===== config.mk =====
export PLATFORM = asap7
export DESIGN_NAME = sipo_receiver
export DESIGN_NICKNAME = d
export VERILOG_FILES = /design/src/rtl/sipo_receiver.sv
export SDC_FILE = /design/constraint.sdc
export NUM_CORES = 1
export LEC_CHECK = 0
export ABC_AREA = 1
export BUFFER_PORTS_ARGS = -buffer_cell BUFx2_ASAP7_75t_R
export CAP_MARGIN = 0
export CORE_MARGIN = 1.5
export CORE_UTILIZATION = 50
export CORNER = BC
export DETAILED_ROUTE_END_ITERATION = 10
export GPL_TIMING_DRIVEN = 0
export PLACE_DENSITY = 0.73
export SYNTH_ARGS = -nofsm -noshare
export SYNTH_HDL_FRONTEND = slang
export SYNTH_SLANG_ARGS = --single-unit
export TNS_END_PERCENT = 50

===== constraint.sdc =====
# times in ps, capacitances in fF
create_clock -name clk -period 150 [get_ports clk]
set_input_delay 7.5 -clock clk [delete_from_list [all_inputs] [get_ports clk]]
set_output_delay 7.5 -clock clk [all_outputs]
set_load 1 [all_outputs]

===== src/rtl/sipo_receiver.sv =====
// Serial-in / parallel-out receiver.
// A two-state shifter (IDLE / SHIFT) assembles WIDTH serial bits into a word.
// A separate output register (q / valid) gives double buffering. While the
// consumer holds one word, the shifter can assemble the next one.
//
// Output handshake (valid/ready):
//   - valid=1 means q holds a word that has not yet been consumed.
//   - The consumer takes q on any rising edge where valid=1 and ready=1.
//   - Once valid is high, q is stable until that handshake happens.
//     The one exception is a word completing on the same edge as the
//     handshake: q then reloads with the new word and valid stays high.
//   - ready has no effect while valid=0.
//   - If a word completes while valid=1 and ready=0, the new word is
//     dropped and the sticky overrun flag is set.
module sipo_receiver #(
    parameter int WIDTH     = 8,
    parameter bit MSB_FIRST = 1'b1
) (
    input  logic                     clk,
    input  logic                     reset,
    input  logic                     shift_en,
    input  logic                     d,
    input  logic                     clear,
    input  logic                     ready,
    output logic [WIDTH-1:0]         q,
    output logic                     valid,
    output logic                     busy,
    output logic [$clog2(WIDTH)-1:0] bit_count,
    output logic                     overrun
);

    localparam int CW = $clog2(WIDTH);
    localparam logic [CW-1:0] LAST_BIT = CW'(WIDTH - 1);

    // busy is a direct decode of this state and serves as its debug view.
    typedef enum logic {
        IDLE  = 1'b0,
        SHIFT = 1'b1
    } state_t;

    state_t           state_q;
    logic [WIDTH-1:0] sr_q;
    logic [WIDTH-1:0] sr_d;
    logic [CW-1:0]    cnt_q;
    logic [WIDTH-1:0] q_q;
    logic             valid_q;
    logic             overrun_q;

    logic             shift_fire;
    logic             word_done;
    logic             handshake;

    // Next shifter contents with the current serial bit inserted at the
    // end selected by the bit order.
    always_comb begin
        sr_d = sr_q;
        if (MSB_FIRST) begin
            sr_d = {sr_q[WIDTH-2:0], d};
        end else begin
            sr_d = {d, sr_q[WIDTH-1:1]};
        end
    end

    // Strobe decode. clear masks shift_en, so an aborted word never
    // completes. A word can only complete from SHIFT, because WIDTH >= 2.
    always_comb begin
        shift_fire = shift_en && !clear;
        word_done  = shift_fire && (state_q == SHIFT) && (cnt_q == LAST_BIT);
        handshake  = valid_q && ready;
    end

    // Shifter FSM, output buffer and overrun flag, all in one register
    // process so that every output is a flop.
    always_ff @(posedge clk or posedge reset) begin
        if (reset) begin
            state_q   <= IDLE;
            sr_q      <= '0;
            cnt_q     <= '0;
            q_q       <= '0;
            valid_q   <= 1'b0;
            overrun_q <= 1'b0;
        end else begin
            // Shifter side.
            if (clear) begin
                state_q   <= IDLE;
                cnt_q     <= '0;
                sr_q      <= '0;
                overrun_q <= 1'b0;
            end else if (shift_en) begin
                sr_q <= sr_d;
                case (state_q)
                    IDLE: begin
                        cnt_q   <= CW'(1);
                        state_q <= SHIFT;
                    end
                    SHIFT: begin
                        if (cnt_q == LAST_BIT) begin
                            cnt_q   <= '0;
                            state_q <= IDLE;
                        end else begin
                            cnt_q <= cnt_q + CW'(1);
                        end
                    end
                    default: begin
                        cnt_q   <= '0;
                        state_q <= IDLE;
                    end
                endcase
            end

            // Output buffer side. A completion takes precedence over a
            // plain handshake because it decides what q holds next.
            if (word_done) begin
                if (!valid_q) begin
                    q_q     <= sr_d;
                    valid_q <= 1'b1;
                end else if (ready) begin
                    q_q <= sr_d;
                end else begin
                    overrun_q <= 1'b1;
                end
            end else if (handshake) begin
                valid_q <= 1'b0;
            end
        end
    end

    // Drive the ports from the registered state.
    always_comb begin
        q         = q_q;
        valid     = valid_q;
        busy      = (state_q == SHIFT);
        bit_count = cnt_q;
        overrun   = overrun_q;
    end

endmodule

Yosys cells after proc, flatten, opt, wreduce, memory -nomap -nowiden:

Index checks and enable logic that the tools add are counted.

* $add $sub $neg: 1
* eq/ne operators: 2
* mux-type cells: 18
* bitwise gates (word level): 1
* reductions and logical operators: 8

Operators by type and width (number)
* two-way mux 8 bit: 2
* two-way mux 7 bit: 2
* two-way mux 1 bit: 9
* two-way mux 3 bit: 3
* one-hot mux 3 bit (2 select lines): 1
* logical AND 1 bit: 4
* nonzero test 2 bit: 2
* adder 3 x 1 -> 3 bit (second input constant): 1
* == test 3 bit (second input constant): 1
* != test 2 bit (second input constant): 1
* one-hot mux 1 bit (2 select lines): 1
* AND reduction 2 bit: 1
* logical NOT 1 bit: 1
* inverter 1 bit: 1

* flip-flop bits (word level): 21
* input bits: 6
* output and inout port bits: 14

Longest topological paths before layout:

Gate-level depths: netlist of run 1.

* depth after elaboration: 5
* mapped depth: 6
* gate-level depth less buffers: 5

Least setup slack after synthesis of run 1:

OpenSTA, ideal clock, no wires.

* path kind: register to register
* from: register cnt_q[1] (netlist: bit_count[1])
* to: register q_q[0] (netlist: q[0])
* setup time: 15.0 ps
* arrival time: 122.4 ps
* required time: 135.0 ps
* path slack: 12.6 ps
* stages on the path, launching flop included: 5
* path buffers: 0
* period minus slack after synthesis: 137.4 ps
* cells stage by stage: DFFASRHQNx1 NOR3x1 NAND2x2 OAI21x1 NAND2x1

* word-level cells in the longest chain between the ends: 3

RTL lines
* start, declared: RTL line 44 `logic [CW-1:0] cnt_q;`
* start signal, assigned: RTL line 101 `cnt_q <= cnt_q + CW'(1);`
* == test 3 bit: RTL line 68 `word_done = shift_fire && (state_q == SHIFT) && (cnt_q == LAST_BIT);`
* logical AND 1 bit: RTL line 68
* AND reduction 2 bit (no line)
* end signal, assigned: RTL line 115 `q_q <= sr_d;`
* end signal, assigned: RTL line 118 `q_q <= sr_d;`
* end, declared: RTL line 45 `logic [WIDTH-1:0] q_q;`

No other way between the ends.
A chain may end at the register's enable or synchronous reset.

Final worst setup path of run 1:

* from: register cnt_q[0] (netlist: bit_count[0])
* to: register q_q[3] (netlist: q[3])

The elaborated chain is that of the path after synthesis.

==> impl_metrics.env, run 1 <==
export IMPL_status="finished with violations"
export IMPL_path_buf_inv=0
export IMPL_critical_path_max_stage_delay_ps=56
export IMPL_first_global_vias=995
export IMPL_drc=0
export IMPL_cts_made_buffers=3
export IMPL_failed_checks="hold timing"
export IMPL_synth_seq_cells=21
export IMPL_fin_cells=196
export IMPL_final_common_cell="BUFx2"
export IMPL_drtIter0Drc=9
export IMPL_die_area_um2=75.6
export IMPL_drt_m2_wl_um=97
export IMPL_slew_headroom_pct=59.6
export IMPL_dr_total_vias=1033
export IMPL_stdcell_area_um2=20.7
export IMPL_clk_pin_slew_ps=26
export IMPL_path_max_fanout=8
export IMPL_drv_slew=0
export IMPL_timing_hold_ws_ps=-1.21
export IMPL_ir_drop_uv=7250
export IMPL_detailed_place_hpwl_um=196
export IMPL_postSynthCellCount=104
export IMPL_r2r_slack_ps=1
export IMPL_yosys_warnings=1
export IMPL_initial_core_util_pct=53.0
export IMPL_grt_pass1_wl_um=445
export IMPL_die_width_um=8.69
export IMPL_htreeDepth=1
export IMPL_path_class="flop to flop"
export IMPL_routabilityCongestion=0.500
export IMPL_crit_path_end_kind="flop"
export IMPL_chipHeight_um=8.69
export IMPL_synthesis_area_um2=16.2
export IMPL_reg2reg_to="q[3]"
export IMPL_cts_repair_resized=0
export IMPL_area_growth_pct=27.4
export IMPL_hold_viol_final=5
export IMPL_critPathRequiredTime_ps=182
export IMPL_grt_remaining_overflow=0
export IMPL_crit_chain="NOR2x1, NAND2x2, NOR2x2, NAND3x1, NAND2x1"
export IMPL_cap_viol_max_count=0
export IMPL_drive_gt1_share_pct=30.1
export IMPL_r2r_cells=5
export IMPL_tightest_slew_ps=129
export IMPL_finish_utilization_pct=67.5
export IMPL_placementRows=20
export IMPL_clockBufferDepth=2
export IMPL_nFillCells=164
export IMPL_wl_m4_um=17
export IMPL_vias_per_cell=5.27
export IMPL_fin_crit_sh_pct=99.0
export IMPL_portBuffers=18
export IMPL_dr_wl_m3_um=141
export IMPL_antenna_cells=0
export IMPL_clock_sinks=21
export IMPL_io_pins=20
export IMPL_rr_startpoint="bit_count[0]"
export IMPL_wl_um=267
export IMPL_p_leak_nw=9.25
export IMPL_min_period_ps=149
export IMPL_gr_usage_all_layers_pct=4.51
export IMPL_slowest_stage="DFFASRHQNx1"
export IMPL_cts_root_buffer="BUFx2"
export IMPL_ys_seq_area_share_pct=49.1
export IMPL_wl_per_cell_um=1.36
export IMPL_antenna_left=0
export IMPL_arrival_ps=180
export IMPL_skew_ps=2.51
export IMPL_cts_tree="built"
export IMPL_grt_max_degree=22
export IMPL_powerDensity_mw_per_mm2=13200
export IMPL_placed_cells=182
export IMPL_cpLargestDelayFamily="simple AND/OR/NAND/NOR gates"
export IMPL_top_layer="M5"
export IMPL_hold_path_class="primary input to async pin"
export IMPL_startpoint_type="flop"
export IMPL_grt_setup_unrepaired="true"
export IMPL_finalSetupViolCount=0
export IMPL_netlist_cell_type_count=19
export IMPL_max_freq_mhz=6730
export IMPL_clock_latency_ps=35
export IMPL_fin_nets=163
export IMPL_placed_area_um2=19.6
export IMPL_synth_area_per_cell_um2=0.156
export IMPL_dr_pass1_iters=3
export IMPL_core_um2=30.6
export IMPL_mostFrequentLayoutCells="BUFx2 (27), INVx1 (22), DFFASRHQNx1 (21), TIEHIx1 (21), OAI21x1 (11)"
-- metal layers --
metal / vias up / track usage (%)
M7: - / 0
M6: 0 / 0
M5: 0 / 1.89
M4: 15 / 1.70
M3: 43 / 9.07
M2: 567 / 9.34
M1: 408 / -
-- cell usage after synthesis --
library cell / number / area, um^2
INVx1: 22 / 0.962
DFFASRHQNx1: 21 / 7.96
OAI21x1: 11 / 1.28
NAND2x1: 10 / 0.875
NAND3x1: 8 / 1.28
AO22x1: 7 / 0.919
INVx2: 3 / 0.175
NAND2x2: 3 / 0.437
NOR2x1: 3 / 0.262
NOR2x2: 3 / 0.437
AO21x1: 2 / 0.175
BUFx6f: 2 / 0.292
OA21x2: 2 / 0.204
OAI22x1: 2 / 0.292
AND3x1: 1 / 0.0875
INVx3: 1 / 0.0729
NOR3x1: 1 / 0.160
NOR3x2: 1 / 0.292
TIEHIx1: 1 / 0.0437
-- what timing repair did --
action,CTS,global route
endpoints found under the setup margin,3,8
setup buffers,1,4
hold buffers,4,1
pin swaps,0,7
hold endpoints to repair,5,1
-- worst register-to-register path, stage by stage (launching register included) --
cell and delay [ps]:
DFFASRHQNx1 56, NOR2x1 20, NAND2x2 16, NOR2x2 22
NAND3x1 22, NAND2x1 8
-- stage by stage --
stage	TNS [ps]	power [mW]	setup slack [ps]
floorplan	0	0.164	12.6
global placement	0	0.173	3.35
detailed placement	0	0.173	3.13
CTS	0	0.272	0.537
global route	-9.06	0.283	-2.31
finish	0	0.273	1.47
-- flip-flops by register name (all words and copies together) (netlist names) --
signal	cells
busy	1
q	8
valid	1
sr_q	7
overrun	1
bit_count	3
-- how the worst max path moves through the flow --
stage                       from   end  slack, ps  cells past startpoint
CTS                 bit_count[0]  q[3]        0.5                      5
floorplan           bit_count[1]  q[0]         13                      4
finish              bit_count[0]  q[3]          1                      5
global route        bit_count[0]  q[3]         -2                      5
global placement    bit_count[1]  q[0]          3                      4
detailed placement  bit_count[1]  q[3]          3                      5
-- power breakdown --
group | internal (mW) | switching [mW]
sequential | 0.124 | 0.00317
clock | 0.0358 | 0.0635
combinational | 0.0170 | 0.0294
-- kinds of logic after synthesis --
group	count (synthesis)	synth area share (%)
buffers and inverters	28	9.26
other	1	0.270
AND/OR/NAND/NOR	30	23.7
AO/OA/AOI/OAI	24	17.7
flip-flops	21	49.1
-- area by class of cell --
| type | count | area [um^2] | share of cell area [%] |
|---|---|---|---|
| Sequential cell | 21 | 7.96 | 38.5 |
| Multi-Input combinational cell | 54 | 6.71 | 32.5 |
| Timing Repair Buffer | 28 | 2.11 | 10.2 |
| Inverter | 26 | 1.21 | 5.86 |
| Tap cell | 40 | 1.17 | 5.65 |
| Tie cell | 21 | 0.919 | 4.45 |
| Clock buffer | 4 | 0.292 | 1.41 |
| Buffer | 2 | 0.292 | 1.41 |
Note: power is estimated with default switching activity, not from simulation.
==> run 2: changes to the inputs <==
- CORE_MARGIN: 1.5 -> default
- REMOVE_ABC_BUFFERS: default -> 1
==> run 2 against run 1 <==
The flow now finishes without violations. Die area down 22%. Non-clock buffer count shrank 1. Clock skew up 0.64 ps.
==> impl_metrics.env, run 2 (synthesis results as in run 1) <==
export IMPL_path_max_fanout=8
export IMPL_hold_viol_final=0
export IMPL_cpLargestDelayFamily="simple AND/OR/NAND/NOR gates"
export IMPL_path_buf_inv=0
export IMPL_drtIter0Drc=19
export IMPL_grt_pass1_wl_um=436
export IMPL_skew_ps=3.16
export IMPL_gr_usage_all_layers_pct=5.73
export IMPL_grt_max_degree=22
export IMPL_crit_chain="NOR2x1, NAND2x2, NOR2x2, NAND3x1, NAND2x1"
export IMPL_largest_reg_flops=8
export IMPL_die_width_um=7.69
export IMPL_p_int_mw=0.175
export IMPL_min_period_ps=149
export IMPL_wl_um=258
export IMPL_dr_total_vias=1035
export IMPL_final_common_cell="BUFx2"
export IMPL_clockBufferDepth=2
export IMPL_p_clk_share_pct=36.6
export IMPL_slowest_stage="DFFASRHQNx1"
export IMPL_critical_path_max_stage_delay_ps=56
export IMPL_power_switching_mw=0.0958
export IMPL_placed_area_um2=19.3
export IMPL_die_area_um2=59.2
export IMPL_antenna_cells=0
export IMPL_fin_crit_sh_pct=99.5
export IMPL_io_pins=20
export IMPL_chipHeight_um=7.69
export IMPL_hold_path_class="primary input to async pin"
export IMPL_arrival_ps=171
export IMPL_grt_setup_unrepaired="true"
export IMPL_drv_slew=0
export IMPL_cts_root_buffer="BUFx2"
export IMPL_area_growth_pct=26.1
export IMPL_drive_gt1_share_pct=29.7
export IMPL_drc=0
export IMPL_wl_per_cell_um=1.32
export IMPL_p_leak_nw=8.88
export IMPL_fin_nets=162
export IMPL_mostFrequentLayoutCells="BUFx2 (28), INVx1 (22), DFFASRHQNx1 (21), TIEHIx1 (21), OAI21x1 (11)"
export IMPL_placementRows=20
export IMPL_power_mw=0.271
export IMPL_p_sw_share_pct=35.3
export IMPL_slew_headroom_pct=59.3
export IMPL_ir_drop_uv=8400
export IMPL_cts_tree="built"
export IMPL_htreeDepth=1
export IMPL_dr_pass1_iters=2
export IMPL_clock_sinks=21
export IMPL_clk_pin_slew_ps=26
export IMPL_core_um2=30.3
export IMPL_clock_latency_ps=35
export IMPL_vias_per_cell=5.31
export IMPL_critPathRequiredTime_ps=172
export IMPL_first_global_vias=981
export IMPL_portBuffers=19
export IMPL_path_class="flop to flop"
export IMPL_combPwrFrac_pct=16.3
export IMPL_crit_path_end_kind="flop"
export IMPL_tightest_slew_ps=130
export IMPL_detailed_place_hpwl_um=189
export IMPL_nFillCells=155
export IMPL_powerDensity_mw_per_mm2=13300
export IMPL_routabilityCongestion=0.476
export IMPL_stdcell_area_um2=20.4
export IMPL_multi_input_area_um2=6.71
export IMPL_finish_utilization_pct=67.4
export IMPL_startpoint_type="flop"
export IMPL_initial_core_util_pct=53.5
export IMPL_status="finished clean"
export IMPL_ff_latch_area_um2=7.96
export IMPL_p_seq_share_pct=47.0
export IMPL_grt_remaining_overflow=0
export IMPL_finalSetupViolCount=0
export IMPL_cap_viol_max_count=0
export IMPL_cts_made_buffers=3
export IMPL_antenna_left=0
export IMPL_max_freq_mhz=6700
==> run 2: path summary, 6_finish.rpt <==
kind,from,to,slack [ps],cells past startpoint
min in group clk,ready,q[4],7,4
hold / removal,reset,q[4],0.7,2
setup / recovery,bit_count[1],q[2],0.8,5
setup reg to reg,bit_count[1],q[2],0.8,5
hold reg to reg,overrun,overrun,41,1
max in group asynchronous,reset,sr_q[6],129,2
==> run 2: power groups by stage <==
stage	logic, mW	registers [mW]	clock network (mW)
5_1_grt	0.0467	0.128	0.109
4_1_cts	0.0432	0.127	0.100
3_5_place_dp	0.0366	0.134	0
6_report	0.0443	0.128	0.0994
2_1_floorplan	0.0253	0.133	0
3_3_place_gp	0.0363	0.133	0
==> run 2: metal layers <==
| layer | vias to the layer above | global-route usage (%) | wire length, um |
|---|---|---|---|
| M6 | 0 | 0 | 0 |
| M2 | 572 | 12.4 | 104 |
| M1 | 406 | - | - |
| M3 | 42 | 11.1 | 127 |
| M4 | 15 | 1.91 | 14 |
| M7 | - | 0 | 0 |
| M5 | 0 | 2.67 | 12 |
==> run 2: through the flow <==
step / hold slack [ps] / TNS, ps / cells / setup WS [ps]
2_1_floorplan: 2.39 / 0 / 122 / 4.35
3_3_place_gp: 24.1 / -19.7 / 181 / -3.59
3_5_place_dp: 24.3 / -33.3 / 181 / -4.58
4_1_cts: 0.629 / 0 / 191 / 1.25
5_1_grt: 3.13 / -15.4 / 195 / -2.98
6_report: 0.674 / 0 / 195 / 0.793
==> run 2: repair_timing <==
item | 4_1_cts | 5_1_grt
setup endpoints to repair | 8 | 8
setup buffers | 2 | 3
pin swaps | 0 | 2
hold buffers | 4 | 1
hold endpoints to repair | 3 | 1
gates resized for setup | 0 | 0
==> run 2: worst reg2reg max path: stages (launching register included) <==
cell	delay, ps
DFFASRHQNx1	56
NOR2x1	20
NAND2x2	12
NOR2x2	24
NAND3x1	14
NAND2x1	9
==> run 2: cell type report <==
class | count | share of cell area [%]
repair buffers | 29 | 10.7
well taps | 40 | 5.71
clock buffers | 4 | 1.43
tie cells | 21 | 4.49
multi-input cells | 54 | 32.8
inverters | 26 | 5.92
flip-flops and latches | 21 | 38.9
==> run 3: changes to the inputs <==
==> constraint.sdc (replaced) <==
# times in ps, capacitances in fF
create_clock -name clk -period 150 [get_ports clk]
set_input_delay 15 -clock clk [delete_from_list [all_inputs] [get_ports clk]]
set_output_delay 15 -clock clk [all_outputs]
set_load 1 [all_outputs]
==> run 3 against run 2 <==
Wire length shrank 0.78%. Non-clock buffer count decreased by 3. Critical path depth unchanged. Critical path type unchanged. Largest cell class unchanged. Largest power group unchanged.
==> impl_metrics.env, run 3 (synthesis results as in run 1) <==
export IMPL_placed_area_um2=19.3
export IMPL_ir_drop_uv=8380
export IMPL_cap_viol_max_count=0
export IMPL_status="finished clean"
export IMPL_max_freq_mhz=6720
export IMPL_chipHeight_um=7.69
export IMPL_fin_cells=192
export IMPL_power_mw=0.269
export IMPL_grt_pass1_wl_um=431
export IMPL_crit_chain="NOR2x1, NAND2x2, NOR2x2, NAND3x1, NAND2x1"
export IMPL_cpLargestDelayFamily="simple AND/OR/NAND/NOR gates"
export IMPL_final_setup_worst_slack_ps=1.17
export IMPL_final_common_cell="BUFx2"
export IMPL_fin_nets=159
export IMPL_detailed_place_hpwl_um=189
export IMPL_vias_per_cell=5.42
export IMPL_grt_remaining_overflow=0
export IMPL_drtIter0Drc=15
export IMPL_drv_slew=0
export IMPL_power_switching_mw=0.0951
export IMPL_skew_ps=2.86
export IMPL_routabilityCongestion=0.476
export IMPL_clk_pin_slew_ps=26
export IMPL_die_width_um=7.69
export IMPL_io_pins=20
export IMPL_clock_sinks=21
export IMPL_stdcell_area_um2=20.2
export IMPL_drive_gt1_share_pct=28.3
export IMPL_placed_cells=181
export IMPL_area_growth_pct=24.7
export IMPL_p_sw_share_pct=35.3
export IMPL_initial_core_util_pct=53.5
export IMPL_tightest_slew_ps=131
export IMPL_slew_headroom_pct=59.2
export IMPL_min_period_ps=149
export IMPL_cts_root_buffer="BUFx2"
export IMPL_r2r_cells=5
export IMPL_startpoint_type="flop"
export IMPL_antenna_cells=0
export IMPL_critPathRequiredTime_ps=172
export IMPL_htreeDepth=1
export IMPL_crit_cells=5
export IMPL_preCtsSetupSlack_ps=-4.58
export IMPL_crit_path_end_kind="flop"
export IMPL_largest_reg_flops=8
export IMPL_mostFrequentLayoutCells="BUFx2 (25), INVx1 (22), DFFASRHQNx1 (21), TIEHIx1 (21), OAI21x1 (11)"
export IMPL_grt_setup_unrepaired="true"
export IMPL_critical_path_max_stage_delay_ps=56
export IMPL_cts_made_buffers=3
export IMPL_path_max_fanout=8
export IMPL_powerDensity_mw_per_mm2=13300
export IMPL_path_buf_inv=0
export IMPL_wl_per_cell_um=1.33
export IMPL_core_um2=30.3
export IMPL_first_global_vias=970
export IMPL_r2r_slack_ps=1
export IMPL_p_leak_nw=8.75
export IMPL_wl_um=256
export IMPL_cts_tree="built"
export IMPL_slowest_stage="DFFASRHQNx1"
export IMPL_path_class="flop to flop"
export IMPL_dr_total_vias=1041
export IMPL_hold_viol_final=0
export IMPL_portBuffers=19
export IMPL_p_seq_share_pct=47.4
export IMPL_combPwrFrac_pct=15.9
export IMPL_antenna_left=0
export IMPL_p_int_mw=0.174
export IMPL_die_area_um2=59.2
export IMPL_clockBufferDepth=2
export IMPL_placementRows=20
export IMPL_whs_path_depth=3
export IMPL_clock_latency_ps=34
export IMPL_hold_path_class="primary input to flop"
export IMPL_finalSetupViolCount=0
export IMPL_arrival_ps=171
export IMPL_grt_max_degree=22
export IMPL_p_clk_share_pct=36.8
export IMPL_fin_crit_sh_pct=99.2
export IMPL_drc=0
export IMPL_dr_pass1_iters=2
export IMPL_gr_usage_all_layers_pct=5.69
==> run 3: final cells by class <==
| cell class | instances | area [um^2] |
|---|---|---|
| clock buffers | 4 | 0.292 |
| fillers | 157 | 10.1 |
| inverters | 26 | 1.21 |
| multi-input cells | 54 | 6.71 |
| flip-flops and latches | 21 | 7.96 |
| well taps | 40 | 1.17 |
| tie cells | 21 | 0.919 |
| repair buffers | 26 | 1.97 |
==> run 3: path summary, 6_finish.rpt <==
kind	from	to
worst min-delay path	d	sr_q[0]
worst min register to register	overrun	overrun
min in group asynchronous	reset	q[4]
max in group asynchronous	reset	bit_count[0]
worst max register to register	bit_count[1]	q[2]
worst max-delay path	bit_count[1]	q[2]
==> run 3: what timing repair did <==
item	4_1_cts	5_1_grt
gates resized for setup	0	0
pin swaps	0	2
hold endpoints to repair	3	0
setup buffers	2	3
endpoints found under the setup margin	9	9
cloned	0	0
hold buffers	2	0
==> run 3: routing by layer <==
metal | vias up | share of wire (%) | GRT usage, % | wire length, um
M7 | - | 0 | 0 | 0
M5 | 0 | 4.7 | 2.67 | 12
M4 | 15 | 5.5 | 1.91 | 14
M6 | 0 | 0 | 0 | 0
M2 | 579 | 40 | 12.3 | 103
M3 | 47 | 49 | 11.1 | 126
M1 | 400 | - | - | -
==> run 3: worst min-delay path, stage by stage <==
cell    delay, ps
BUFx2          10
BUFx2          14
AO22x1         14
==> run 3: power by group through the flow <==
| stage | combinational, mW | clock (mW) | sequential, mW |
|---|---|---|---|
| global placement | 0.0363 | 0 | 0.133 |
| floorplan | 0.0253 | 0 | 0.133 |
| global route | 0.0449 | 0.109 | 0.128 |
| finish | 0.0427 | 0.0990 | 0.127 |
| detailed placement | 0.0366 | 0 | 0.134 |
| CTS | 0.0421 | 0.100 | 0.127 |
==> run 3: metrics by stage <==
| step | utilization [%] | setup TNS, ps | hold slack [ps] |
|---|---|---|---|
| floorplan | - | 0 | 9.89 |
| global placement | 63.8 | -19.7 | 31.6 |
| detailed placement | 63.8 | -33.3 | 31.8 |
| CTS | 65.8 | 0 | 3.82 |
| global route | 66.7 | -16.2 | 2.36 |
| finish | 66.7 | 0 | 4.28 |
